Note: the PDK is modified. The flow below ran on IHP SG13G2 with a modified .lib file, in which the cells' delays, pin capacitances and power were randomly rescaled. The results are therefore not those of the original IHP SG13G2. The other PDK files (.lef, .gds, wire RC) are unchanged.

`config.mk`:
```
export PLATFORM = ihp-sg13g2
export DESIGN_NAME = mem_access_stage_flat
export DESIGN_NICKNAME = d
export VERILOG_FILES = /design/src/rtl/mem_access_stage_if.sv /design/src/rtl/mem_access_stage.sv /design/src/flat_wrapper.sv
export SDC_FILE = /design/constraint.sdc
export NUM_CORES = 1
export LEC_CHECK = 0
export BUFFER_PORTS_ARGS = -buffer_cell sg13g2_buf_2
export CAP_MARGIN = 0
export CORE_MARGIN = 20
export CORE_UTILIZATION = 49
export CTS_CLUSTER_DIAMETER = 60
export DETAILED_ROUTE_END_ITERATION = 7
export HOLD_SLACK_MARGIN = 0.02
export LIB_FILES = /design/modified/sg13g2_stdcell_typ_1p20V_25C.lib
export PLACE_DENSITY = 0.81
export SLEW_MARGIN = 20
export SYNTH_ARGS = -nofsm -noshare
export SYNTH_HDL_FRONTEND = slang
export SYNTH_SLANG_ARGS = --single-unit
```
`constraint.sdc`:
```
create_clock -name clk -period 1.7 [get_ports clk]
set_input_delay 0.085 -clock clk [delete_from_list [all_inputs] [get_ports clk]]
set_output_delay 0.085 -clock clk [all_outputs]
set_load 0.02 [all_outputs]
```
`src/rtl/mem_access_stage_if.sv`:
```
// Data-memory valid/ready port between the MEM stage (master) and data memory (slave).
interface mem_access_stage_if;
    localparam int unsigned ADDR_W = 32;
    localparam int unsigned DATA_W = 32;
    localparam int unsigned BE_W   = 4;

    logic              dmem_req;
    logic              dmem_we;
    logic [ADDR_W-1:0] dmem_addr;
    logic [DATA_W-1:0] dmem_wdata;
    logic [BE_W-1:0]   dmem_be;
    logic              dmem_ready;
    logic [DATA_W-1:0] dmem_rdata;

    modport master (
        output dmem_req, dmem_we, dmem_addr, dmem_wdata, dmem_be,
        input  dmem_ready, dmem_rdata
    );

    modport slave (
        input  dmem_req, dmem_we, dmem_addr, dmem_wdata, dmem_be,
        output dmem_ready, dmem_rdata
    );
endinterface

```
`src/rtl/mem_access_stage.sv`:
```
// MEM stage: issues load/store transactions on the data-memory port, aligns and
// extends load data, and holds the MEM/WB pipeline register.
module mem_access_stage #(
    parameter int unsigned TIMEOUT = 255
) (
    input  logic        clk,
    input  logic        rst,
    input  logic [31:0] ex_alu_out,
    input  logic [31:0] ex_store_data,
    input  logic [4:0]  ex_rd,
    input  logic        ex_reg_write,
    input  logic        ex_mem_to_reg,
    input  logic        ex_mem_write,
    input  logic        ex_mem_read,
    input  logic [2:0]  ex_funct3,
    output logic        mem_stall,
    mem_access_stage_if.master dmem,
    output logic [31:0] wb_data,
    output logic [4:0]  wb_rd,
    output logic        wb_reg_write,
    output logic        access_fault,
    output logic        bus_err
);
    localparam int unsigned CNT_W = 8;

    typedef enum logic {IDLE, BUSY} state_t;

    state_t            state, state_nxt;
    logic [CNT_W-1:0]  cnt, cnt_nxt;
    logic              req, req_nxt, we, we_nxt;
    logic [31:0]       addr, addr_nxt, wdata, wdata_nxt;
    logic [3:0]        be, be_nxt;
    logic [1:0]        lo, lo_nxt;
    logic [2:0]        f3, f3_nxt;
    logic [4:0]        rd, rd_nxt;
    logic              rw, rw_nxt, m2r, m2r_nxt;
    logic [31:0]       wb_data_nxt;
    logic [4:0]        wb_rd_nxt;
    logic              wb_reg_write_nxt, fault_nxt, err_nxt;

    logic              is_load, mem_op, funct_ok, misaligned, legal_op, fault_op, timeout_hit;
    logic [31:0]       st_wdata, ld_data;
    logic [3:0]        st_be;
    logic [7:0]        lane_b;
    logic [15:0]       lane_h;

    // Access classification of the instruction sitting in EX/MEM
    always_comb begin
        is_load    = ex_mem_read & ~ex_mem_write;
        mem_op     = ex_mem_read ^ ex_mem_write;
        funct_ok   = 1'b0;
        misaligned = 1'b0;
        case (ex_funct3)
            3'b000:         funct_ok = 1'b1;
            3'b001:         begin funct_ok = 1'b1; misaligned = ex_alu_out[0]; end
            3'b010:         begin funct_ok = 1'b1; misaligned = |ex_alu_out[1:0]; end
            3'b100:         funct_ok = is_load;
            3'b101:         begin funct_ok = is_load; misaligned = ex_alu_out[0]; end
            default:        funct_ok = 1'b0;
        endcase
        legal_op    = mem_op & funct_ok & ~misaligned;
        fault_op    = (ex_mem_read & ex_mem_write) | (mem_op & ~legal_op);
        timeout_hit = (cnt == CNT_W'(TIMEOUT - 1));
    end

    // Store lane replication and byte enables
    always_comb begin
        st_wdata = ex_store_data;
        st_be    = 4'b1111;
        case (ex_funct3[1:0])
            2'b00:   begin st_wdata = {4{ex_store_data[7:0]}};  st_be = 4'b0001 << ex_alu_out[1:0]; end
            2'b01:   begin st_wdata = {2{ex_store_data[15:0]}}; st_be = ex_alu_out[1] ? 4'b1100 : 4'b0011; end
            default: begin st_wdata = ex_store_data;            st_be = 4'b1111; end
        endcase
    end

    // Load lane extraction and extension using the captured access
    always_comb begin
        lane_b = 8'(dmem.dmem_rdata >> {lo, 3'b000});
        lane_h = lo[1] ? dmem.dmem_rdata[31:16] : dmem.dmem_rdata[15:0];
        case (f3)
            3'b000:  ld_data = {{24{lane_b[7]}}, lane_b};
            3'b001:  ld_data = {{16{lane_h[15]}}, lane_h};
            3'b100:  ld_data = {24'b0, lane_b};
            3'b101:  ld_data = {16'b0, lane_h};
            default: ld_data = dmem.dmem_rdata;
        endcase
    end

    always_ff @(posedge clk) begin
        if (!rst) state <= IDLE;
        else      state <= state_nxt;
    end

    // Next state, bus fields and MEM/WB contents
    always_comb begin
        state_nxt        = state;
        cnt_nxt          = cnt;
        req_nxt          = req;
        we_nxt           = we;
        addr_nxt         = addr;
        wdata_nxt        = wdata;
        be_nxt           = be;
        lo_nxt           = lo;
        f3_nxt           = f3;
        rd_nxt           = rd;
        rw_nxt           = rw;
        m2r_nxt          = m2r;
        wb_data_nxt      = wb_data;
        wb_rd_nxt        = wb_rd;
        wb_reg_write_nxt = wb_reg_write;
        fault_nxt        = 1'b0;
        err_nxt          = 1'b0;
        mem_stall        = 1'b0;

        case (state)
            IDLE: begin
                cnt_nxt = '0;
                if (legal_op) begin
                    state_nxt        = BUSY;
                    req_nxt          = 1'b1;
                    we_nxt           = ~is_load;
                    addr_nxt         = {ex_alu_out[31:2], 2'b00};
                    wdata_nxt        = is_load ? 32'h0 : st_wdata;
                    be_nxt           = is_load ? 4'b0000 : st_be;
                    lo_nxt           = ex_alu_out[1:0];
                    f3_nxt           = ex_funct3;
                    rd_nxt           = ex_rd;
                    rw_nxt           = ex_reg_write;
                    m2r_nxt          = ex_mem_to_reg;
                    wb_data_nxt      = '0;
                    wb_rd_nxt        = '0;
                    wb_reg_write_nxt = 1'b0;
                    mem_stall        = 1'b1;
                end else if (fault_op) begin
                    fault_nxt        = 1'b1;
                    wb_data_nxt      = '0;
                    wb_rd_nxt        = '0;
                    wb_reg_write_nxt = 1'b0;
                end else begin
                    wb_data_nxt      = ex_alu_out;
                    wb_rd_nxt        = ex_rd;
                    wb_reg_write_nxt = ex_reg_write;
                end
            end
            BUSY: begin
                if (dmem.dmem_ready) begin
                    state_nxt        = IDLE;
                    req_nxt          = 1'b0;
                    cnt_nxt          = '0;
                    wb_data_nxt      = m2r ? ld_data : {addr[31:2], lo};
                    wb_rd_nxt        = rd;
                    wb_reg_write_nxt = rw;
                end else if (timeout_hit) begin
                    state_nxt        = IDLE;
                    req_nxt          = 1'b0;
                    cnt_nxt          = '0;
                    err_nxt          = 1'b1;
                    wb_data_nxt      = '0;
                    wb_rd_nxt        = '0;
                    wb_reg_write_nxt = 1'b0;
                end else begin
                    cnt_nxt          = cnt + CNT_W'(1);
                    mem_stall        = 1'b1;
                end
            end
            default: state_nxt = IDLE;
        endcase

        if (!rst) mem_stall = 1'b0;
    end

    always_ff @(posedge clk) begin
        if (!rst) begin
            cnt          <= '0;
            req          <= 1'b0;
            we           <= 1'b0;
            addr         <= '0;
            wdata        <= '0;
            be           <= '0;
            lo           <= '0;
            f3           <= '0;
            rd           <= '0;
            rw           <= 1'b0;
            m2r          <= 1'b0;
            wb_data      <= '0;
            wb_rd        <= '0;
            wb_reg_write <= 1'b0;
            access_fault <= 1'b0;
            bus_err      <= 1'b0;
        end else begin
            cnt          <= cnt_nxt;
            req          <= req_nxt;
            we           <= we_nxt;
            addr         <= addr_nxt;
            wdata        <= wdata_nxt;
            be           <= be_nxt;
            lo           <= lo_nxt;
            f3           <= f3_nxt;
            rd           <= rd_nxt;
            rw           <= rw_nxt;
            m2r          <= m2r_nxt;
            wb_data      <= wb_data_nxt;
            wb_rd        <= wb_rd_nxt;
            wb_reg_write <= wb_reg_write_nxt;
            access_fault <= fault_nxt;
            bus_err      <= err_nxt;
        end
    end

    assign dmem.dmem_req   = req;
    assign dmem.dmem_we    = we;
    assign dmem.dmem_addr  = addr;
    assign dmem.dmem_wdata = wdata;
    assign dmem.dmem_be    = be;
endmodule

```
`src/flat_wrapper.sv`:
```
// flat-port wrapper written by rule: the top's interface ports become plain ports
module mem_access_stage_flat 
#(
    parameter int unsigned TIMEOUT = 255
)
  (clk, rst, ex_alu_out, ex_store_data, ex_rd, ex_reg_write, ex_mem_to_reg, ex_mem_write, ex_mem_read, ex_funct3, mem_stall, wb_data, wb_rd, wb_reg_write, access_fault, bus_err, dmem_dmem_req, dmem_dmem_we, dmem_dmem_addr, dmem_dmem_wdata, dmem_dmem_be, dmem_dmem_ready, dmem_dmem_rdata);
  mem_access_stage_if dmem_i ();
  input  logic clk;
  input  logic rst;
  input  logic [31:0] ex_alu_out;
  input  logic [31:0] ex_store_data;
  input  logic [4:0] ex_rd;
  input  logic ex_reg_write;
  input  logic ex_mem_to_reg;
  input  logic ex_mem_write;
  input  logic ex_mem_read;
  input  logic [2:0] ex_funct3;
  output logic mem_stall;
  output logic [31:0] wb_data;
  output logic [4:0] wb_rd;
  output logic wb_reg_write;
  output logic access_fault;
  output logic bus_err;
  output wire logic [$bits(dmem_i.dmem_req)-1:0] dmem_dmem_req;
  output wire logic [$bits(dmem_i.dmem_we)-1:0] dmem_dmem_we;
  output wire logic [$bits(dmem_i.dmem_addr)-1:0] dmem_dmem_addr;
  output wire logic [$bits(dmem_i.dmem_wdata)-1:0] dmem_dmem_wdata;
  output wire logic [$bits(dmem_i.dmem_be)-1:0] dmem_dmem_be;
  input wire logic [$bits(dmem_i.dmem_ready)-1:0] dmem_dmem_ready;
  input wire logic [$bits(dmem_i.dmem_rdata)-1:0] dmem_dmem_rdata;
  assign dmem_dmem_req = dmem_i.dmem_req;
  assign dmem_dmem_we = dmem_i.dmem_we;
  assign dmem_dmem_addr = dmem_i.dmem_addr;
  assign dmem_dmem_wdata = dmem_i.dmem_wdata;
  assign dmem_dmem_be = dmem_i.dmem_be;
  assign dmem_i.dmem_ready = dmem_dmem_ready;
  assign dmem_i.dmem_rdata = dmem_dmem_rdata;
  mem_access_stage #(.TIMEOUT(TIMEOUT)) u_core (.clk(clk), .rst(rst), .ex_alu_out(ex_alu_out), .ex_store_data(ex_store_data), .ex_rd(ex_rd), .ex_reg_write(ex_reg_write), .ex_mem_to_reg(ex_mem_to_reg), .ex_mem_write(ex_mem_write), .ex_mem_read(ex_mem_read), .ex_funct3(ex_funct3), .mem_stall(mem_stall), .dmem(dmem_i), .wb_data(wb_data), .wb_rd(wb_rd), .wb_reg_write(wb_reg_write), .access_fault(access_fault), .bus_err(bus_err));
endmodule
```
`ihp-sg13g2_excerpts/config.mk`:
```
# Excerpt of ihp-sg13g2/config.mk
# The design's config.mk overrides what is set with ?=.
export DONT_USE_CELLS += \
sg13g2_lgcp_1 \
sg13g2_sighold \
sg13g2_slgcp_1 \
sg13g2_dfrbp_2
export MIN_ROUTING_LAYER    ?= Metal2
export MAX_ROUTING_LAYER    ?= Metal5
```
`ihp-sg13g2_excerpts/tech.lef`:
```
# Excerpt of ihp-sg13g2/lef/sg13g2_tech.lef
LAYER Metal2
  TYPE ROUTING ;
  DIRECTION VERTICAL ;
  PITCH 0.48 ;
  WIDTH 0.20 ;
END Metal2
LAYER Metal3
  TYPE ROUTING ;
  DIRECTION HORIZONTAL ;
  PITCH 0.42 ;
  WIDTH 0.20 ;
END Metal3
LAYER Metal4
  TYPE ROUTING ;
  DIRECTION VERTICAL ;
  PITCH 0.48 ;
  WIDTH 0.20 ;
END Metal4
LAYER Metal5
  TYPE ROUTING ;
  DIRECTION HORIZONTAL ;
  PITCH 0.42 ;
  WIDTH 0.20 ;
END Metal5
# Excerpt of ihp-sg13g2/lef/sg13g2_stdcell.lef
SITE CoreSite
  CLASS CORE ;
  SIZE 0.48 BY 3.78 ;
END CoreSite
```
`ihp-sg13g2_excerpts/setRC.tcl`:
```
# Excerpt of ihp-sg13g2/setRC.tcl
# Resistance in kohm and capacitance in pF, per um of wire. Final timing uses extracted values instead.
set_layer_rc -layer Metal2 -resistance 2.53519E-03 -capacitance 1.69121E-04
set_layer_rc -layer Metal3 -resistance 1.54329E-03 -capacitance 1.82832E-04
set_layer_rc -layer Metal4 -resistance 6.31424E-04 -capacitance 1.66454E-04
set_layer_rc -layer Metal5 -resistance 6.84051E-04 -capacitance 8.57431E-05
set_wire_rc -signal -resistance 2.07259E-03 -capacitance 1.73072E-04
set_wire_rc -clock -resistance 2.48603E-03 -capacitance 1.44812E-04
```
`ihp-sg13g2_excerpts/modified/cells.lib`:
```
/* Modified .lib (not the original IHP SG13G2 values) */
/* An excerpt, not the whole library; the values are the modified ones that the flow read. Cells:
   for some kinds of gate, the type with the most instances after synthesis of run 1. Some cells of
   the worst setup path after layout of run 1 are included. Delay tables are given for some arcs of
   that path, cut to the rows and columns near its slews and loads. The other tables are samples,
   cut to their first index points. Other cells, attributes and tables are omitted. */
/* /design/modified/sg13g2_stdcell_typ_1p20V_25C.lib (modified) */
library (sg13g2_stdcell_typ_1p20V_25C) {
  delay_model : table_lookup;
  capacitive_load_unit (1,pf);
  leakage_power_unit : "1pW";
  time_unit : "1ns";
  voltage_unit : "1V";
  input_threshold_pct_fall : 50;
  input_threshold_pct_rise : 50;
  nom_voltage : 1.2;
  output_threshold_pct_fall : 50;
  output_threshold_pct_rise : 50;
  slew_lower_threshold_pct_fall : 20;
  slew_lower_threshold_pct_rise : 20;
  slew_upper_threshold_pct_fall : 80;
  slew_upper_threshold_pct_rise : 80;
  power_lut_template (POWER_7x7ds1) {
    variable_1 : input_transition_time;
    variable_2 : total_output_net_capacitance;
  }
  lu_table_template (TIMING_DELAY_7x7ds1) {
    variable_1 : input_net_transition;
    variable_2 : total_output_net_capacitance;
  }
  power_lut_template (passive_POWER_7x1ds1) {
    variable_1 : input_transition_time;
  }
  cell (sg13g2_a21oi_1) {
    area : 9.072;
    cell_leakage_power : 123.635;
    pin (Y) {
      direction : "output";
      function : "!((A1*A2)+B1)";
      timing () {
        related_pin : "A1";
        timing_sense : negative_unate;
        timing_type : combinational;
        cell_rise (TIMING_DELAY_7x7ds1) {
          index_1 ("0.0186, 0.0966, 0.174");
          index_2 ("0.001, 0.0234");
          values ( \
            "0.0497248, 0.189425", \
            "0.0770067, 0.223832", \
            "0.0919408, 0.252759" \
          );
        }
      }
      internal_power () {
        related_pin : "B1";
        rise_power (POWER_7x7ds1) {
          index_1 ("0.0186, 0.0966");
          index_2 ("0.001, 0.0234, 0.039");
          values ( \
            "0.00297645, 0.00357032, 0.00351554", \
            "0.00289756, 0.00324001, 0.00330376" \
          );
        }
      }
    }
    pin (A1) {
      direction : "input";
      capacitance : 0.00262211;
    }
    pin (A2) {
      direction : "input";
      capacitance : 0.00265306;
    }
    pin (B1) {
      direction : "input";
      capacitance : 0.00250411;
    }
  }
  cell (sg13g2_and2_1) {
    area : 9.072;
    cell_leakage_power : 115.592;
    pin (X) {
      direction : "output";
      function : "(A*B)";
      timing () {
        related_pin : "A";
        timing_sense : positive_unate;
        timing_type : combinational;
        cell_rise (TIMING_DELAY_7x7ds1) {
          index_1 ("0.0186, 0.0966");
          index_2 ("0.001, 0.0234, 0.039");
          values ( \
            "0.0636456, 0.129679, 0.171634", \
            "0.0945477, 0.161515, 0.203397" \
          );
        }
      }
    }
    pin (A) {
      direction : "input";
      capacitance : 0.00193235;
    }
    pin (B) {
      direction : "input";
      capacitance : 0.00192745;
    }
  }
  cell (sg13g2_buf_1) {
    area : 7.2576;
    cell_leakage_power : 89.3568;
    pin (X) {
      direction : "output";
      function : "A";
    }
    pin (A) {
      direction : "input";
      capacitance : 0.00156174;
    }
  }
  cell (sg13g2_buf_2) {
    area : 9.072;
    pin (X) {
      direction : "output";
      function : "A";
      timing () {
        related_pin : "A";
        timing_sense : positive_unate;
        timing_type : combinational;
        cell_fall (TIMING_DELAY_7x7ds1) {
          index_1 ("0.0186, 0.0966");
          index_2 ("0.001, 0.0468");
          values ( \
            "0.0543325, 0.109086", \
            "0.0866225, 0.142533" \
          );
        }
      }
    }
    pin (A) {
      direction : "input";
      capacitance : 0.00180729;
    }
  }
  cell (sg13g2_buf_4) {
    area : 14.5152;
    pin (X) {
      direction : "output";
      function : "A";
      timing () {
        related_pin : "A";
        timing_sense : positive_unate;
        timing_type : combinational;
        cell_fall (TIMING_DELAY_7x7ds1) {
          index_1 ("0.0186, 0.0966");
          index_2 ("0.001, 0.0936");
          values ( \
            "0.0555757, 0.112715", \
            "0.0888621, 0.146899" \
          );
        }
      }
    }
    pin (A) {
      direction : "input";
      capacitance : 0.00255448;
    }
  }
  cell (sg13g2_dfrbpq_1) {
    area : 48.9888;
    cell_leakage_power : 413.518;
    pin (Q) {
      direction : "output";
      function : "IQ";
      timing () {
        related_pin : "CLK";
        timing_sense : non_unate;
        timing_type : rising_edge;
        cell_rise (TIMING_DELAY_7x7ds1) {
          index_1 ("0.0186, 0.0966");
          index_2 ("0.001, 0.0234");
          values ( \
            "0.148496, 0.210478", \
            "0.184189, 0.246717" \
          );
        }
      }
    }
    pin (CLK) {
      direction : "input";
      capacitance : 0.00276968;
      internal_power () {
        rise_power (passive_POWER_7x1ds1) {
          index_1 ("0.0186, 0.0966");
          values ( \
            "0.0133666, 0.0128992" \
          );
        }
      }
    }
    pin (D) {
      direction : "input";
      capacitance : 0.00141962;
    }
    pin (RESET_B) {
      direction : "input";
      capacitance : 0.00508666;
    }
    ff (IQ,IQN) {
      clear : "RESET_B'";
      clocked_on : "CLK";
      next_state : "D";
    }
  }
  cell (sg13g2_inv_1) {
    area : 5.4432;
    cell_leakage_power : 47.8824;
    pin (Y) {
      direction : "output";
      function : "!(A)";
      timing () {
        related_pin : "A";
        timing_sense : negative_unate;
        timing_type : combinational;
        cell_fall (TIMING_DELAY_7x7ds1) {
          index_1 ("0.0186, 0.0966");
          index_2 ("0.001, 0.0234");
          values ( \
            "0.0174977, 0.0634904", \
            "0.0349221, 0.103708" \
          );
        }
      }
    }
    pin (A) {
      direction : "input";
      capacitance : 0.00235131;
    }
  }
  cell (sg13g2_mux2_1) {
    area : 18.144;
    cell_leakage_power : 182.291;
    pin (X) {
      direction : "output";
      function : "(!S*A0)+(S*A1)";
      timing () {
        related_pin : "A0";
        timing_sense : positive_unate;
        timing_type : combinational;
        cell_rise (TIMING_DELAY_7x7ds1) {
          index_1 ("0.0186, 0.0966, 0.174");
          index_2 ("0.001, 0.0234, 0.039");
          values ( \
            "0.106535, 0.201764, 0.261622", \
            "0.154424, 0.250102, 0.31009", \
            "0.187012, 0.283894, 0.344075" \
          );
        }
      }
    }
    pin (A0) {
      direction : "input";
      capacitance : 0.00233566;
    }
    pin (A1) {
      direction : "input";
      capacitance : 0.00242307;
    }
    pin (S) {
      direction : "input";
      capacitance : 0.00424226;
    }
  }
  cell (sg13g2_nand2_1) {
    area : 7.2576;
    cell_leakage_power : 71.4961;
    pin (Y) {
      direction : "output";
      function : "!(A*B)";
      internal_power () {
        related_pin : "B";
        rise_power (POWER_7x7ds1) {
          index_1 ("0.0186, 0.0966");
          index_2 ("0.001, 0.0234, 0.039");
          values ( \
            "0.00249359, 0.0026822, 0.00265065", \
            "0.00229858, 0.00250818, 0.00251482" \
          );
        }
      }
    }
    pin (A) {
      direction : "input";
      capacitance : 0.00227988;
    }
    pin (B) {
      direction : "input";
      capacitance : 0.00235271;
    }
  }
  cell (sg13g2_nand4_1) {
    area : 10.8864;
    pin (Y) {
      direction : "output";
      function : "!(A*B*C*D)";
      timing () {
        related_pin : "B";
        timing_sense : negative_unate;
        timing_type : combinational;
        cell_fall (TIMING_DELAY_7x7ds1) {
          index_1 ("0.0186, 0.0966");
          index_2 ("0.001, 0.0234");
          values ( \
            "0.0861801, 0.30153", \
            "0.117496, 0.340282" \
          );
        }
      }
    }
    pin (A) {
      direction : "input";
      capacitance : 0.00226811;
    }
    pin (B) {
      direction : "input";
      capacitance : 0.00237817;
    }
    pin (C) {
      direction : "input";
      capacitance : 0.00239297;
    }
    pin (D) {
      direction : "input";
      capacitance : 0.00236948;
    }
  }
  cell (sg13g2_nor2_1) {
    area : 7.2576;
    cell_leakage_power : 86.2404;
    pin (Y) {
      direction : "output";
      function : "!(A+B)";
    }
    pin (A) {
      direction : "input";
      capacitance : 0.00228051;
    }
    pin (B) {
      direction : "input";
      capacitance : 0.00218929;
    }
  }
  cell (sg13g2_nor2_2) {
    area : 10.8864;
    pin (Y) {
      direction : "output";
      function : "!(A+B)";
      timing () {
        related_pin : "A";
        timing_sense : negative_unate;
        timing_type : combinational;
        cell_fall (TIMING_DELAY_7x7ds1) {
          index_1 ("0.174, 0.3294");
          index_2 ("0.001, 0.0234, 0.039");
          values ( \
            "0.0826465, 0.156922, 0.192679", \
            "0.10761, 0.210305, 0.257724" \
          );
        }
      }
    }
    pin (A) {
      direction : "input";
      capacitance : 0.00435249;
    }
    pin (B) {
      direction : "input";
      capacitance : 0.00420324;
    }
  }
  cell (sg13g2_o21ai_1) {
    area : 9.072;
    cell_leakage_power : 124.107;
    pin (Y) {
      direction : "output";
      function : "!((A1+A2)*B1)";
      timing () {
        related_pin : "A1";
        timing_sense : negative_unate;
        timing_type : combinational;
        cell_rise (TIMING_DELAY_7x7ds1) {
          index_1 ("0.0186, 0.0966");
          index_2 ("0.001, 0.0234");
          values ( \
            "0.0688467, 0.230336", \
            "0.0982087, 0.263713" \
          );
        }
      }
    }
    pin (A1) {
      direction : "input";
      capacitance : 0.00293325;
    }
    pin (A2) {
      direction : "input";
      capacitance : 0.00290632;
    }
    pin (B1) {
      direction : "input";
      capacitance : 0.00279238;
    }
  }
  cell (sg13g2_or2_1) {
    area : 9.072;
    cell_leakage_power : 150.512;
    pin (X) {
      direction : "output";
      function : "(A+B)";
      timing () {
        related_pin : "A";
        timing_sense : positive_unate;
        timing_type : combinational;
        cell_rise (TIMING_DELAY_7x7ds1) {
          index_1 ("0.0186, 0.0966");
          index_2 ("0.001, 0.0234, 0.039");
          values ( \
            "0.057494, 0.124788, 0.169089", \
            "0.095401, 0.163229, 0.207584" \
          );
        }
      }
    }
    pin (A) {
      direction : "input";
      capacitance : 0.0021725;
    }
    pin (B) {
      direction : "input";
      capacitance : 0.00202147;
    }
  }
  cell (sg13g2_tiehi) {
    area : 7.2576;
    cell_leakage_power : 59.8081;
    pin (L_HI) {
      direction : "output";
      function : "1";
    }
  }
  cell (sg13g2_xor2_1) {
    area : 14.5152;
    cell_leakage_power : 192.21;
    pin (X) {
      direction : "output";
      function : "(A^B)";
      timing () {
        related_pin : "A";
        timing_sense : non_unate;
        timing_type : combinational;
        cell_rise (TIMING_DELAY_7x7ds1) {
          index_1 ("0.0186, 0.0966, 0.174");
          index_2 ("0.001, 0.0234");
          values ( \
            "0.046981, 0.152534", \
            "0.0698717, 0.179014", \
            "0.08388, 0.201304" \
          );
        }
      }
    }
    pin (A) {
      direction : "input";
      capacitance : 0.00591763;
    }
    pin (B) {
      direction : "input";
      capacitance : 0.00528968;
    }
  }
}
```
# results with the modified .lib
# Yosys cells after proc, flatten, opt, wreduce, memory -nomap -nowiden

Cells that the tools add are included.

ROM bits: 0
Input bits: 111
Bits in latches: 0
Flip-flop bits (word level): 129
Memories kept: 0
Memory bits (writable): 0

Eq/ne operators: 11
Shifts and indexed selects: 2
$mul: 0
Divide/modulo/power cells: 0
$lt $le $gt $ge: 0
Reductions and logical operators: 11
Muxes and demuxes: 38
$add $sub $neg: 1
Bitwise operators: 13

Operators with widths:

| cell                                                                  | count |
|---|---|
| 32-bit two-way mux                                                    | 6 |
| 32-bit case mux with 2 select lines                                   | 2 |
| 32-bit case mux with 4 select lines                                   | 1 |
| 32-bit by 5-bit >> shifter with 8-bit output                          | 1 |
| 5-bit two-way mux                                                     | 4 |
| 16-bit two-way mux                                                    | 1 |
| 8-bit two-way mux                                                     | 2 |
| 8-bit case mux with 2 select lines                                    | 1 |
| 3-bit equality test, second input constant                            | 4 |
| 1-bit two-way mux                                                     | 12 |
| 1-bit case mux with 2 select lines                                    | 5 |
| 5-bit case mux with 2 select lines                                    | 1 |
| 3-bit OR reduction                                                    | 3 |
| 8-bit by 1-bit adder with 8-bit output, second input constant         | 1 |
| 8-bit equality test, second input constant                            | 1 |
| 4-bit two-way mux                                                     | 2 |
| 4-bit case mux with 2 select lines                                    | 1 |
| 3-bit by 1-bit equality test with 1-bit output, second input constant | 2 |
| 3-bit zero test                                                       | 2 |
| 1-bit inverter                                                        | 6 |
| 2-bit OR reduction                                                    | 3 |
| 1-bit AND                                                             | 5 |
| 2-bit AND reduction                                                   | 2 |
| 1-bit by 2-bit << shifter with 4-bit output, first input constant     | 1 |
| other kinds (7)                                                       | 7 |

# Logic depth before layout (Yosys ltp)

Gate-level depths: netlist of run 1.

Word-level depth: 11
Mapped depth: 10
Mapped depth without buffers: 5

# Worst setup path after synthesis of run 1

No wires, ideal clock.

Path kind: register to register
From: register u_core.cnt[2]
To: register u_core.state
Setup slack: 0.594 ns
Arrival: 0.978 ns
Data required time: 1.572 ns
Path buffers: 3
Period minus slack after synthesis: 1.106 ns
Cell stages (with the launch flop): 9
Cell sequence: dfrbpq_1 buf_8 nand4_1 nor4_2 nor2_2 buf_8 buf_16 o21ai_1 inv_1

Word-level cells in the longest chain between the ends: 5

RTL lines:

| item                               | line                    | source |
|---|---|---|
| start, declared                    | mem_access_stage.sv:29  | `logic [CNT_W-1:0] cnt, cnt_nxt;` |
| start signal, assigned             | mem_access_stage.sv:192 | `cnt <= cnt_nxt;` |
| 8-bit equality test                | mem_access_stage.sv:63  | `timeout_hit = (cnt == CNT_W'(TIMEOUT - 1));` |
| 1-bit two-way mux (2 in series)    | -                       |  |
| 1-bit case mux with 2 select lines | -                       |  |
| 1-bit two-way mux                  | -                       |  |
| net mem_stall                      | flat_wrapper.sv:18      | `output logic mem_stall;` |
| end signal, assigned               | mem_access_stage.sv:92  | `else state <= state_nxt;` |
| end, declared                      | mem_access_stage.sv:28  | `state_t state, state_nxt;` |

The timed path passes the listed nets, and every way through them passes these cells.
A chain may end at the register's enable or synchronous reset.

# Worst setup path in the final report of run 1

From: register u_core.cnt[2]
To: output mem_stall

Word-level cells in the longest chain between the ends: 5

RTL lines:

| item                               | line                    | source |
|---|---|---|
| 8-bit equality test                | mem_access_stage.sv:63  |  |
| 1-bit two-way mux                  | mem_access_stage.sv:154 | `end else if (timeout_hit) begin` |
| 1-bit two-way mux                  | mem_access_stage.sv:147 | `if (dmem.dmem_ready) begin` |
| 1-bit case mux with 2 select lines | mem_access_stage.sv:116 | `case (state)` |
| 1-bit two-way mux                  | -                       |  |
| end, declared                      | flat_wrapper.sv:18      |  |

No other way between the ends.

# Use of the excerpt's cells after synthesis of run 1

Cells by type:

| library cell     | count | area (um2) |
|---|---|---|
| nand2_1          | 149   | 1081.4 |
| dfrbpq_1         | 129   | 6319.6 |
| a21oi_1          | 128   | 1161.2 |
| o21ai_1          | 105   | 952.6 |
| buf_1            | 40    | 290.3 |
| inv_1            | 39    | 212.3 |
| nor2_1           | 29    | 210.5 |
| buf_2            | 18    | 163.3 |
| buf_4            | 14    | 203.2 |
| mux2_1           | 11    | 199.6 |
| nor2_2           | 8     | 87.1 |
| nand4_1          | 7     | 76.2 |
| and2_1           | 6     | 54.4 |
| xor2_1           | 5     | 72.6 |
| or2_1            | 4     | 36.3 |
| tiehi            | 1     | 7.3 |
| other types (17) | 130   | 1591.5 |
| total            | 823   | 12719.2 |

# Worst setup path after layout of run 1, arc by arc

With extracted wires. A load is pins plus wire; the timer also models wire resistance, so a delay can differ from the table's value at that load.

Path kind: register to output
Launch clock arrival: 0.2752 ns

Arc by arc:

| library cell | pins   | transitions | input wire delay (ns) | input transition (ns) | load capacitance (pF) | arc delay (ns) |
|---|---|---|---|---|---|---|
| dfrbpq_1     | CLK->Q | rise->rise  | 0.0000                | 0.0206                | 0.0204                | 0.2029 |
| nand4_1      | B->Y   | rise->fall  | 0.0002                | 0.0856                | 0.0099                | 0.2008 |
| nor4_2       | A->Y   | fall->rise  | 0.0001                | 0.1753                | 0.0111                | 0.2812 |
| nor2_2       | A->Y   | rise->fall  | 0.0001                | 0.2022                | 0.0172                | 0.1443 |
| buf_4        | A->X   | fall->fall  | 0.0004                | 0.0952                | 0.0498                | 0.1184 |
| o21ai_1      | A1->Y  | fall->rise  | 0.0004                | 0.0472                | 0.0048                | 0.1072 |
| inv_1        | A->Y   | rise->fall  | 0.0000                | 0.0923                | 0.0125                | 0.0684 |
| buf_2        | A->X   | fall->fall  | 0.0002                | 0.0509                | 0.0249                | 0.0962 |

Arrival: 1.4964 ns
Data required time: 1.6150 ns
Setup slack: 0.1186 ns

# results with the modified .lib
==> summary.txt, run 1 <==
Outcome
  • Run status: finished, violations left
  • Violated checks: max-fanout violations

Min path
  • Min-delay src: ex_store_data[22]
  • Count of cells along the worst hold path: 3
  • Class of the tightest hold or removal check: input pin to flip-flop

Floorplan
  • Die X: 201.1 µm
  • Cell row count: 41
  • Number of tap cells added at floorplan: 0
  • Y dimension of the die: 201.1 µm
  • Count of boundary I/O pins: 222
  • Starting density of the core: 0.5104
  • Core Area: 0.02492 mm²
  • Die ar.: 0.04045 mm²

GRT
  • Gr usage total: 0.1182
  • Antenna violations before repair: 0
  • Wire length of the first global-routing pass: 53,650 µm
  • Number of global-route vias before repair: 7,462
  • Largest net degree at the start of global routing: 17
  • Total congestion overflow: 0

Synth
  • Synthesized netlist cell count: 823
  • Primary FF master, synth: sg13g2_dfrbpq_1
  • Register bit count reported by yosys: 129
  • Register area share after synthesis: 0.4968
  • Count of yosys warnings during synthesis: 1
  • Synthesized area per cell: 15.46 µm²
  • Post-synthesis instance area: 0.01272 mm²
  • Unique cell type count in the Yosys netlist: 33

Setup path
  • Number of cell instances on the worst register-to-register path: 5
  • List of cells traversed by the critical path: nand4_1 > nor4_2 > nor2_2 > buf_4 > o21ai_1 > inv_1 > buf_2
  • Required time of the critical path: 1.62 ns
  • Reg2Reg Launch Point: u_core.state
  • Arrival time of the worst setup path: 1.50 ns
  • Worst Path Class, Setup: flip-flop to primary output
  • Launching element type of the critical path: flip-flop
  • Slowest Stage Delay on Critical Path: 0.28 ns
  • Largest fanout of any net on the critical path: 8
  • Crit path launch: u_core.cnt[2]
  • Worst Setup End Kind: primary output
  • Gate family responsible for the most delay along the worst path: simple AND/OR/NAND/NOR gates
  • Total buffers and inverters traversed by the critical path: 3
  • Cell depth of the worst setup path: 7
  • Master of the slowest instance on the critical path: sg13g2_nor4_2

Cells and area
  • Ant. Diodes: 0
  • Most common library cell in the layout ignoring fill and taps: sg13g2_buf_2
  • Area growth syn-to-layout: 40.99%
  • Final design utilization: 0.7197
  • Layout Nets: 1,403
  • Top library cells by usage in the layout, fill and taps aside: sg13g2_buf_2 (221), sg13g2_nand2_1 (149), sg13g2_dfrbpq_1 (129), sg13g2_tiehi (129), sg13g2_a21oi_1 (128)
  • Fraction of layout cells with a size suffix above 1: 0.2270
  • Number of cells in the finished layout apart from fillers: 1,291

Clock tree
  • Clk sink count: 129
  • Number of buffers on the longest clock path: 3
  • Root Buffer: sg13g2_buf_8
  • Clock slew at the register clock pins of the worst setup and hold paths: 0.02 ns
  • Count of H-tree levels built during CTS: 5
  • Clock tree from TritonCTS: built
  • Number of buffers created by CTS: 49
  • Worst-Skew Late Latency: 0.28 ns

STA
  • Worst hold margin: 0.04240 ns
  • Fraction of the cycle the final worst path needs: 0.9303
  • Remaining max-slew budget at the tightest pin: 0.7423
  • Pins over their slew limit: 0
  • Pins over their fanout limit: 1
  • Maximum frequency from static timing analysis: 0.6323 GHz
  • Clk_skew: 0.005645 ns
  • Setup violation total in the final timing report: 0
  • Clock period minus worst slack: 1.581 ns
  • RSZ-0062 raised after global routing: false
  • Worst slew pin tran: 0.6463 ns
  • Endpoints failing hold: 0
  • Total Neg Setup Slack: 0 ns

Placed design
  • HPWL after DPL: 28,110 µm
  • I/O Buffers: 219
  • Routability cong.: 0.5678
  • Cell Count Post-Placement: 1,180

Drt
  • Vias/cell: 5.810
  • DRT antenna net count: 0
  • Vias: 7,501
  • First-pass iteration count of the detailed router: 4
  • Iteration-0 DRC count of the detailed router: 494
  • Number of remaining DRC errors: 0
  • Routed wirelength normalized by instance count: 28.24 µm
  • Total Wirelength: 36,460 µm

Power and ir drop
  • Static Leakage: 548.7 nW
  • VDD IR-drop max: 16,250 µV
  • Pwr Density: 607.3 mW/mm²

Job
  • Reported max-cap violation count: 0
worst register-to-register path, delay by kind of cell (launching register included):
| family | cells | stage delay (ns) |
|---|---|---|
| compound gates | 2 | 0.18 |
| buf+inv | 2 | 0.40 |
| flops | 1 | 0.22 |
| simple gates | 1 | 0.54 |
what timing repair did:
item                                    in CTS  in global routing
gates resized for setup                      0                  2
hold endpoints to repair                    76                  0
endpoints found under the setup margin       0                  2
setup buffers                                0                  5
hold buffers                                56                  0
through the flow:
| stage | cell area, µm² | power [W] | setup WS, ns |
|---|---|---|---|
| finish | 17940 | 0.01089 | 0.1186 |
| floorplan | 13660 | 0.005589 | 0.5942 |
| global route | 17940 | 0.01112 | 0.006846 |
| detailed placement | 15460 | 0.005886 | 0.2456 |
| global placement | 15460 | 0.005874 | 0.2701 |
| CTS | 17890 | 0.01089 | 0.01694 |
cell families (layout without fill, tap and decap cells):
logic type,after synthesis,after routing,share of synthesized area
other,2,131,0.001141
AO/OA/AOI/OAI,316,316,0.2455
AND/OR/NAND/NOR,240,240,0.1505
flip-flops,129,129,0.4968
XOR/XNOR,8,8,0.009130
multiplexers,11,11,0.01569
buffers and inverters,117,456,0.08117
final timing paths:
path,slack [ns],end
max,0.12,mem_stall
min,0.04,u_core.dmem.dmem_wdata[22]
max reg2reg,0.23,u_core.wb_data[7]
min reg2reg,0.28,u_core.dmem.dmem_wdata[12]
flip-flops by register name, summed over array words and instances, names as in the netlist:
register and flops:
u_core.dmem.dmem_wdata 32, u_core.wb_data 32, u_core.dmem.dmem_addr 30, u_core.cnt 8
u_core.rd 5, u_core.wb_rd 5, u_core.dmem.dmem_be 4, u_core.f3 3
u_core.lo 2, u_core.access_fault 1, u_core.bus_err 1, u_core.dmem.dmem_req 1
u_core.dmem.dmem_we 1, u_core.m2r 1, u_core.rw 1, u_core.state 1
u_core.wb_reg_write 1
cell type report:
class	count	area, µm²
clock buffer	50	1519
fill	1141	6985
inverter	39	212.3
multi-input combinational	575	5354
sequential	129	6320
tie	131	950.7
timing repair buffer	367	3580
Yosys cell counts, drive strengths merged, types with 2 or more instances:
master / number / area share
a21o: 27 / 0.027
a21oi: 139 / 0.10
a221oi: 5 / 0.0057
a22oi: 40 / 0.034
and2: 6 / 0.0043
and3: 2 / 0.0020
buf: 78 / 0.064
dfrbpq: 129 / 0.50
inv: 39 / 0.017
mux2: 11 / 0.016
nand2: 150 / 0.086
nand2b: 16 / 0.011
nand3: 3 / 0.0021
nand3b: 2 / 0.0020
nand4: 7 / 0.0060
nor2: 37 / 0.023
nor2b: 8 / 0.0057
nor3: 3 / 0.0021
o21ai: 105 / 0.075
or2: 4 / 0.0029
xnor2: 3 / 0.0034
xor2: 5 / 0.0057
where the power goes:
group	internal, W	total [W]	switching, W
Sequential	0.00514	0.00518	0.0000412
Clock	0.00391	0.00491	0.000996
Combinational	0.000411	0.000807	0.000396
Total	0.00946	0.0109	0.00143
layer usage:
metal / routed length [µm] / global-route usage / vias up / share of wire
Metal2: 19220 / 0.3046 / 3419 / 0.53
Metal3: 15090 / 0.1781 / 361 / 0.41
Metal5: 0 / 0 / - / 0
Metal4: 2149 / 0.004200 / 0 / 0.059
Metal1: - / - / 3721 / -
No activity file was read; power rests on OpenSTA's default activity.
==> run 2, diff against run 1 <==
Settings changed: SETUP_SLACK_MARGIN from default to 0.5.
# results with the modified .lib
==> summary.txt, run 2 (synthesis results as in run 1) <==
Drt
  • Iteration-0 DRC count of the detailed router: 556
  • Routed wirelength normalized by instance count: 28.28 µm
  • Wire length on Metal4: 2378 µm
  • Detailed-routed wire length on Metal3: 15,510 µm
  • Vias/cell: 5.801
  • Vias: 7,709
  • DRT antenna net count: 0
  • First-pass iteration count of the detailed router: 5
  • Metal2 Wirelength: 19,680 µm
  • Number of remaining DRC errors: 0
  • Total Wirelength: 37,580 µm

Power and ir drop
  • Net switching share of the total power: 0.1316
  • Power share of the clock group: 0.448
  • Power share of the sequential group: 0.474
  • Fraction of power consumed by combinational cells: 0.078
  • VDD IR-drop max: 36,380 µV
  • Net Sw Power: 0.001439 W
  • Internal power: 0.009490 W
  • Pwr Density: 591.4 mW/mm²
  • Static Leakage: 525.2 nW

Floorplan
  • Y dimension of the die: 201.1 µm
  • Die ar.: 0.04045 mm²
  • Die X: 201.1 µm
  • Cell row count: 41
  • Core Area: 0.02492 mm²
  • Number of tap cells added at floorplan: 0
  • Count of boundary I/O pins: 222
  • Starting density of the core: 0.5104

GRT
  • Metal3 usage in global routing: 0.1799
  • Number of global-route vias before repair: 7,551
  • Antenna violations before repair: 0
  • Most crowded layer after global routing: Metal2
  • Metal4 Resource Use GR: 0.004863
  • Total congestion overflow: 0
  • Gr usage total: 0.1192
  • Largest net degree at the start of global routing: 17
  • Metal2 track utilization from global routing: 0.3062
  • Wire length of the first global-routing pass: 54,150 µm

Setup path
  • Setup slack on the worst flop-to-flop path: 0.31 ns
  • Worst Setup End Kind: primary output
  • Arrival time of the worst setup path: 1.38 ns
  • Crit path launch: u_core.cnt[3]
  • Worst Path Class, Setup: flip-flop to primary output
  • Required time of the critical path: 1.62 ns
  • Launching element type of the critical path: flip-flop
  • Largest fanout of any net on the critical path: 2
  • Reg2Reg Launch Point: u_core.cnt[3]

STA
  • Clock period minus worst slack: 1.467 ns
  • Total Neg Setup Slack: 0 ns
  • Worst slew pin tran: 0.2645 ns
  • Setup violation total in the final timing report: 0
  • Pins over their slew limit: 0
  • Pins over their fanout limit: 1
  • Remaining max-slew budget at the tightest pin: 0.8945
  • Fraction of the cycle the final worst path needs: 0.8631
  • Endpoints failing hold: 0
  • Clk_skew: 0.006505 ns
  • RSZ-0062 raised after global routing: true
  • Maximum frequency from static timing analysis: 0.6815 GHz

Cells and area
  • Fraction of layout cells with a size suffix above 1: 0.2581
  • Area of all placed cells without fillers: 0.01848 mm²
  • Top library cells by usage in the layout, fill and taps aside: sg13g2_buf_2 (238), sg13g2_nand2_1 (146), sg13g2_tiehi (129)
  • Layout Nets: 1,441
  • Ant. Diodes: 0
  • Number of fill cells: 1,089
  • Area growth syn-to-layout: 45.27%
  • Most common library cell in the layout ignoring fill and taps: sg13g2_buf_2

Outcome
  • Violated checks: max-fanout violations
  • Run status: finished, violations left

Clock tree
  • Count of H-tree levels built during CTS: 5
  • Number of buffers created by CTS: 49
  • Clock tree from TritonCTS: built
  • Clock slew at the register clock pins of the worst setup and hold paths: 0.02 ns
  • Worst-Skew Late Latency: 0.28 ns
  • Number of buffers on the longest clock path: 3
  • Clk sink count: 129
  • Root Buffer: sg13g2_buf_8

Placed design
  • Cell area reported after detailed placement: 0.01546 mm²
  • I/O Buffers: 219
  • Routability cong.: 0.5678
  • HPWL after DPL: 28,110 µm

Min path
  • Class of the tightest hold or removal check: input pin to flip-flop
  • Min-delay src: ex_funct3[1]

Job
  • Reported max-cap violation count: 0
[run 2: changes by cell type in the layout (fill, tap and decap cells not counted), sizes merged]
cell and change:
dlygate4sd3 -1, buf +39
[run 2: power by group through the flow]
stage                     Clock, W  Combinational [W]  Sequential (W)
after floorplan                  0           0.000345         0.00524
after global placement           0           0.000666         0.00521
after detailed placement         0           0.000675         0.00521
after CTS                  0.00492           0.000795         0.00518
after global routing       0.00507           0.000910         0.00519
final                      0.00490           0.000849         0.00518
[run 2: repair_timing]
action / CTS / global route
pin swaps: 5 / 17
setup endpoints to repair: 105 / 113
endpoints found under the hold margin: 75 / 0
setup buffers: 14 / 30
gates resized for setup: 22 / 43
hold buffers: 55 / 0
[run 2: worst max-delay path, stage by stage (launching register included)]
cell and delay (ns):
sg13g2_dfrbpq_2 0.17, sg13g2_nand4_1 0.19, sg13g2_nor4_2 0.28, sg13g2_nor2_2 0.14
sg13g2_buf_8 0.09, sg13g2_o21ai_1 0.10, sg13g2_inv_2 0.06, sg13g2_buf_8 0.07
[run 2: stage by stage]
step,power [W],hold slack [ns],setup slack (ns),util,cells
2_1_floorplan,0.005589,0.1956,0.5942,-,952
3_3_place_gp,0.005874,0.2614,0.2701,0.6203,1180
3_5_place_dp,0.005886,0.2659,0.2456,0.6203,1180
4_1_cts,0.01089,0.02034,0.2562,0.7247,1299
5_1_grt,0.01116,0.02347,0.1514,0.7415,1329
6_report,0.01093,0.04101,0.2327,0.7415,1329
[run 2: path summary, 6_finish.rpt]
kind                                                   end  depth (start not counted)
worst max-delay path                             mem_stall                          7
worst min-delay path                          u_core.f3[1]                          3
worst max register to register           u_core.wb_data[1]                          7
worst min register to register  u_core.dmem.dmem_wdata[25]                          2
[run 2: area by class of cell]
cell class	instances	area, µm²	share of cell area
Multi-Input combinational cell	575	5421	0.2934
Tie cell	131	950.7	0.05145
Sequential cell	129	6327	0.3424
Timing Repair Buffer	405	4046	0.2189
Inverter	39	215.9	0.01168
Clock buffer	50	1519	0.08218
[run 2: routing by layer]
layer	share of wire	up-vias
Metal3	0.41	366
Metal5	0.00048	-
Metal2	0.52	3535
Metal1	-	3802
Metal4	0.063	6
==> run 3, diff against run 2 <==
Settings changed: CORE_UTILIZATION 49 to 48, PLACE_DENSITY 0.81 to 0.83.
Clock period 1.7 ns to 1.3 ns, I/O delays scaled along.
# results with the modified .lib
==> summary.txt, run 3 (synthesis results as in run 1) <==
Outcome
  • Run status: finished, violations left
  • Violated checks: max-fanout violations, negative setup slack

STA
  • Fraction of the cycle the final worst path needs: 1.077
  • Remaining max-slew budget at the tightest pin: 0.8757
  • RSZ-0062 raised after global routing: true
  • Pins over their slew limit: 0
  • Total Neg Setup Slack: -0.9200 ns
  • Setup violation total in the final timing report: 26
  • Clock period minus worst slack: 1.401 ns
  • Least setup slack across all paths after layout: -0.1005 ns
  • Maximum frequency from static timing analysis: 0.7140 GHz
  • Clk_skew: 0.01018 ns
  • Pins over their fanout limit: 1
  • Worst slew pin tran: 0.3118 ns
  • Endpoints failing hold: 0

Clock tree
  • Root Buffer: sg13g2_buf_8
  • Clock tree from TritonCTS: built
  • Worst-Skew Late Latency: 0.28 ns
  • Clk sink count: 129
  • Clock slew at the register clock pins of the worst setup and hold paths: 0.02 ns
  • Count of H-tree levels built during CTS: 5
  • Number of buffers on the longest clock path: 3
  • Number of buffers created by CTS: 49

Drt
  • Number of remaining DRC errors: 0
  • First-pass iteration count of the detailed router: 5
  • Total Wirelength: 44,880 µm
  • Iteration-0 DRC count of the detailed router: 779
  • Routed wirelength normalized by instance count: 32.78 µm
  • Wire length on Metal4: 4431 µm
  • DRT antenna net count: 0
  • Metal2 Wirelength: 23,820 µm
  • Detailed-routed wire length on Metal3: 16,630 µm
  • Vias: 8,515
  • Vias/cell: 6.220

GRT
  • Most crowded layer after global routing: Metal2
  • Total congestion overflow: 0
  • Wire length of the first global-routing pass: 62,700 µm
  • Gr usage total: 0.1346
  • Metal2 track utilization from global routing: 0.3717
  • Number of global-route vias before repair: 8,080
  • Metal4 Resource Use GR: 0.01209
  • Metal3 usage in global routing: 0.1784
  • Antenna violations before repair: 0
  • Largest net degree at the start of global routing: 17

Setup path
  • Setup slack on the worst flop-to-flop path: -0.10 ns
  • Worst Setup End Kind: flip-flop
  • Largest fanout of any net on the critical path: 5
  • Arrival time of the worst setup path: 1.56 ns
  • Reg2Reg Launch Point: u_core.cnt[4]
  • Number of cell instances on the worst register-to-register path: 12
  • Launching element type of the critical path: flip-flop
  • Worst Path Class, Setup: flip-flop to flip-flop
  • Endpoint of the lowest-slack register-to-register path: u_core.wb_data[9]
  • Required time of the critical path: 1.46 ns

Cells and area
  • Layout Nets: 1,481
  • Most common library cell in the layout ignoring fill and taps: sg13g2_buf_2
  • Fraction of layout cells with a size suffix above 1: 0.3944
  • Area of all placed cells without fillers: 0.02070 mm²
  • Ant. Diodes: 0
  • Register area: 0.006330 mm²
  • Number of fill cells: 893
  • Number of cells in the finished layout apart from fillers: 1,369
  • Area growth syn-to-layout: 62.70%
  • Top library cells by usage in the layout, fill and taps aside: sg13g2_buf_2 (244), sg13g2_tiehi (129), sg13g2_dfrbpq_1 (123)
  • Area of the multi-input gates: 0.006026 mm²

Floorplan
  • Starting density of the core: 0.4939
  • Cell row count: 42
  • Y dimension of the die: 202.8 µm
  • Die X: 202.8 µm
  • Die ar.: 0.04113 mm²
  • Core Area: 0.02576 mm²
  • Number of tap cells added at floorplan: 0
  • Count of boundary I/O pins: 222

Placed design
  • Cell Count Post-Placement: 1,196
  • Cell area reported after detailed placement: 0.01576 mm²
  • Pre-CTS worst setup slack: -0.04898 ns
  • I/O Buffers: 219
  • HPWL after DPL: 27,960 µm
  • Routability cong.: 0.5928

Min path
  • Hold endpoint: u_core.dmem.dmem_wdata[30]
  • Class of the tightest hold or removal check: input pin to flip-flop
  • Count of cells along the worst hold path: 3
  • Min-delay src: ex_store_data[30]

Job
  • Reported max-cap violation count: 0

Power and ir drop
  • Overall power consumption: 0.01476 W
  • VDD IR-drop max: 9969 µV
  • Static Leakage: 506.5 nW
  • Pwr Density: 713.0 mW/mm²
run 3: area by class of cell:
class,instances,share of cell area
multi-input combinational,575,0.2911
sequential,129,0.3059
inverter,39,0.01034
clock buffer,50,0.07338
timing repair buffer,445,0.2733
tie,131,0.04594
run 3: how the worst max path moves through the flow:
stage               cells past startpoint                    endpoint  slack [ns]          start
global route                           11           u_core.wb_data[7]       -0.15  u_core.cnt[4]
global placement                        8  u_core.dmem.dmem_wdata[28]        0.06   ex_funct3[2]
detailed placement                      7           u_core.wb_data[9]       -0.05  u_core.cnt[3]
floorplan                               8                u_core.state        0.24  u_core.cnt[2]
finish                                 12           u_core.wb_data[9]       -0.10  u_core.cnt[4]
CTS                                     8                   mem_stall       -0.05  u_core.cnt[5]
run 3: metrics by stage:
| step | utilization | hold WS [ns] |
|---|---|---|
| 6_report | 0.8035 | 0.02374 |
| 5_1_grt | 0.8035 | 0.01624 |
| 4_1_cts | 0.7697 | 0.02114 |
| 3_5_place_dp | 0.6119 | 0.2395 |
| 3_3_place_gp | 0.6119 | 0.2390 |
| 2_1_floorplan | - | 0.1685 |
run 3: what timing repair did:
| item | 4_1_cts | 5_1_grt |
|---|---|---|
| setup buffers | 38 | 21 |
| setup endpoints to repair | 129 | 129 |
| endpoints found under the hold margin | 86 | 3 |
| hold buffers | 61 | 3 |
| gates resized for setup | 209 | 79 |
| pin swaps | 64 | 31 |
run 3: metal layers:
metal	vias to the layer above	part of all wire
Metal5	-	0.000022
Metal4	2	0.099
Metal3	565	0.37
Metal2	4062	0.53
Metal1	3886	-
run 3: worst max-delay path: stages (launching register included):
cell and delay (ns):
sg13g2_dfrbpq_2 0.17, sg13g2_nand4_1 0.12, sg13g2_buf_2 0.10, sg13g2_nor4_2 0.17
sg13g2_nor2_2 0.14, sg13g2_buf_8 0.09, sg13g2_buf_1 0.07, sg13g2_buf_8 0.06
sg13g2_buf_8 0.07, sg13g2_buf_2 0.06, sg13g2_buf_8 0.07, sg13g2_a21oi_2 0.08
sg13g2_a21oi_2 0.08
run 3: power breakdown:
part           internal (W)  switching (W)
logic              0.000842       0.000653
registers           0.00672      0.0000575
clock network       0.00512        0.00137
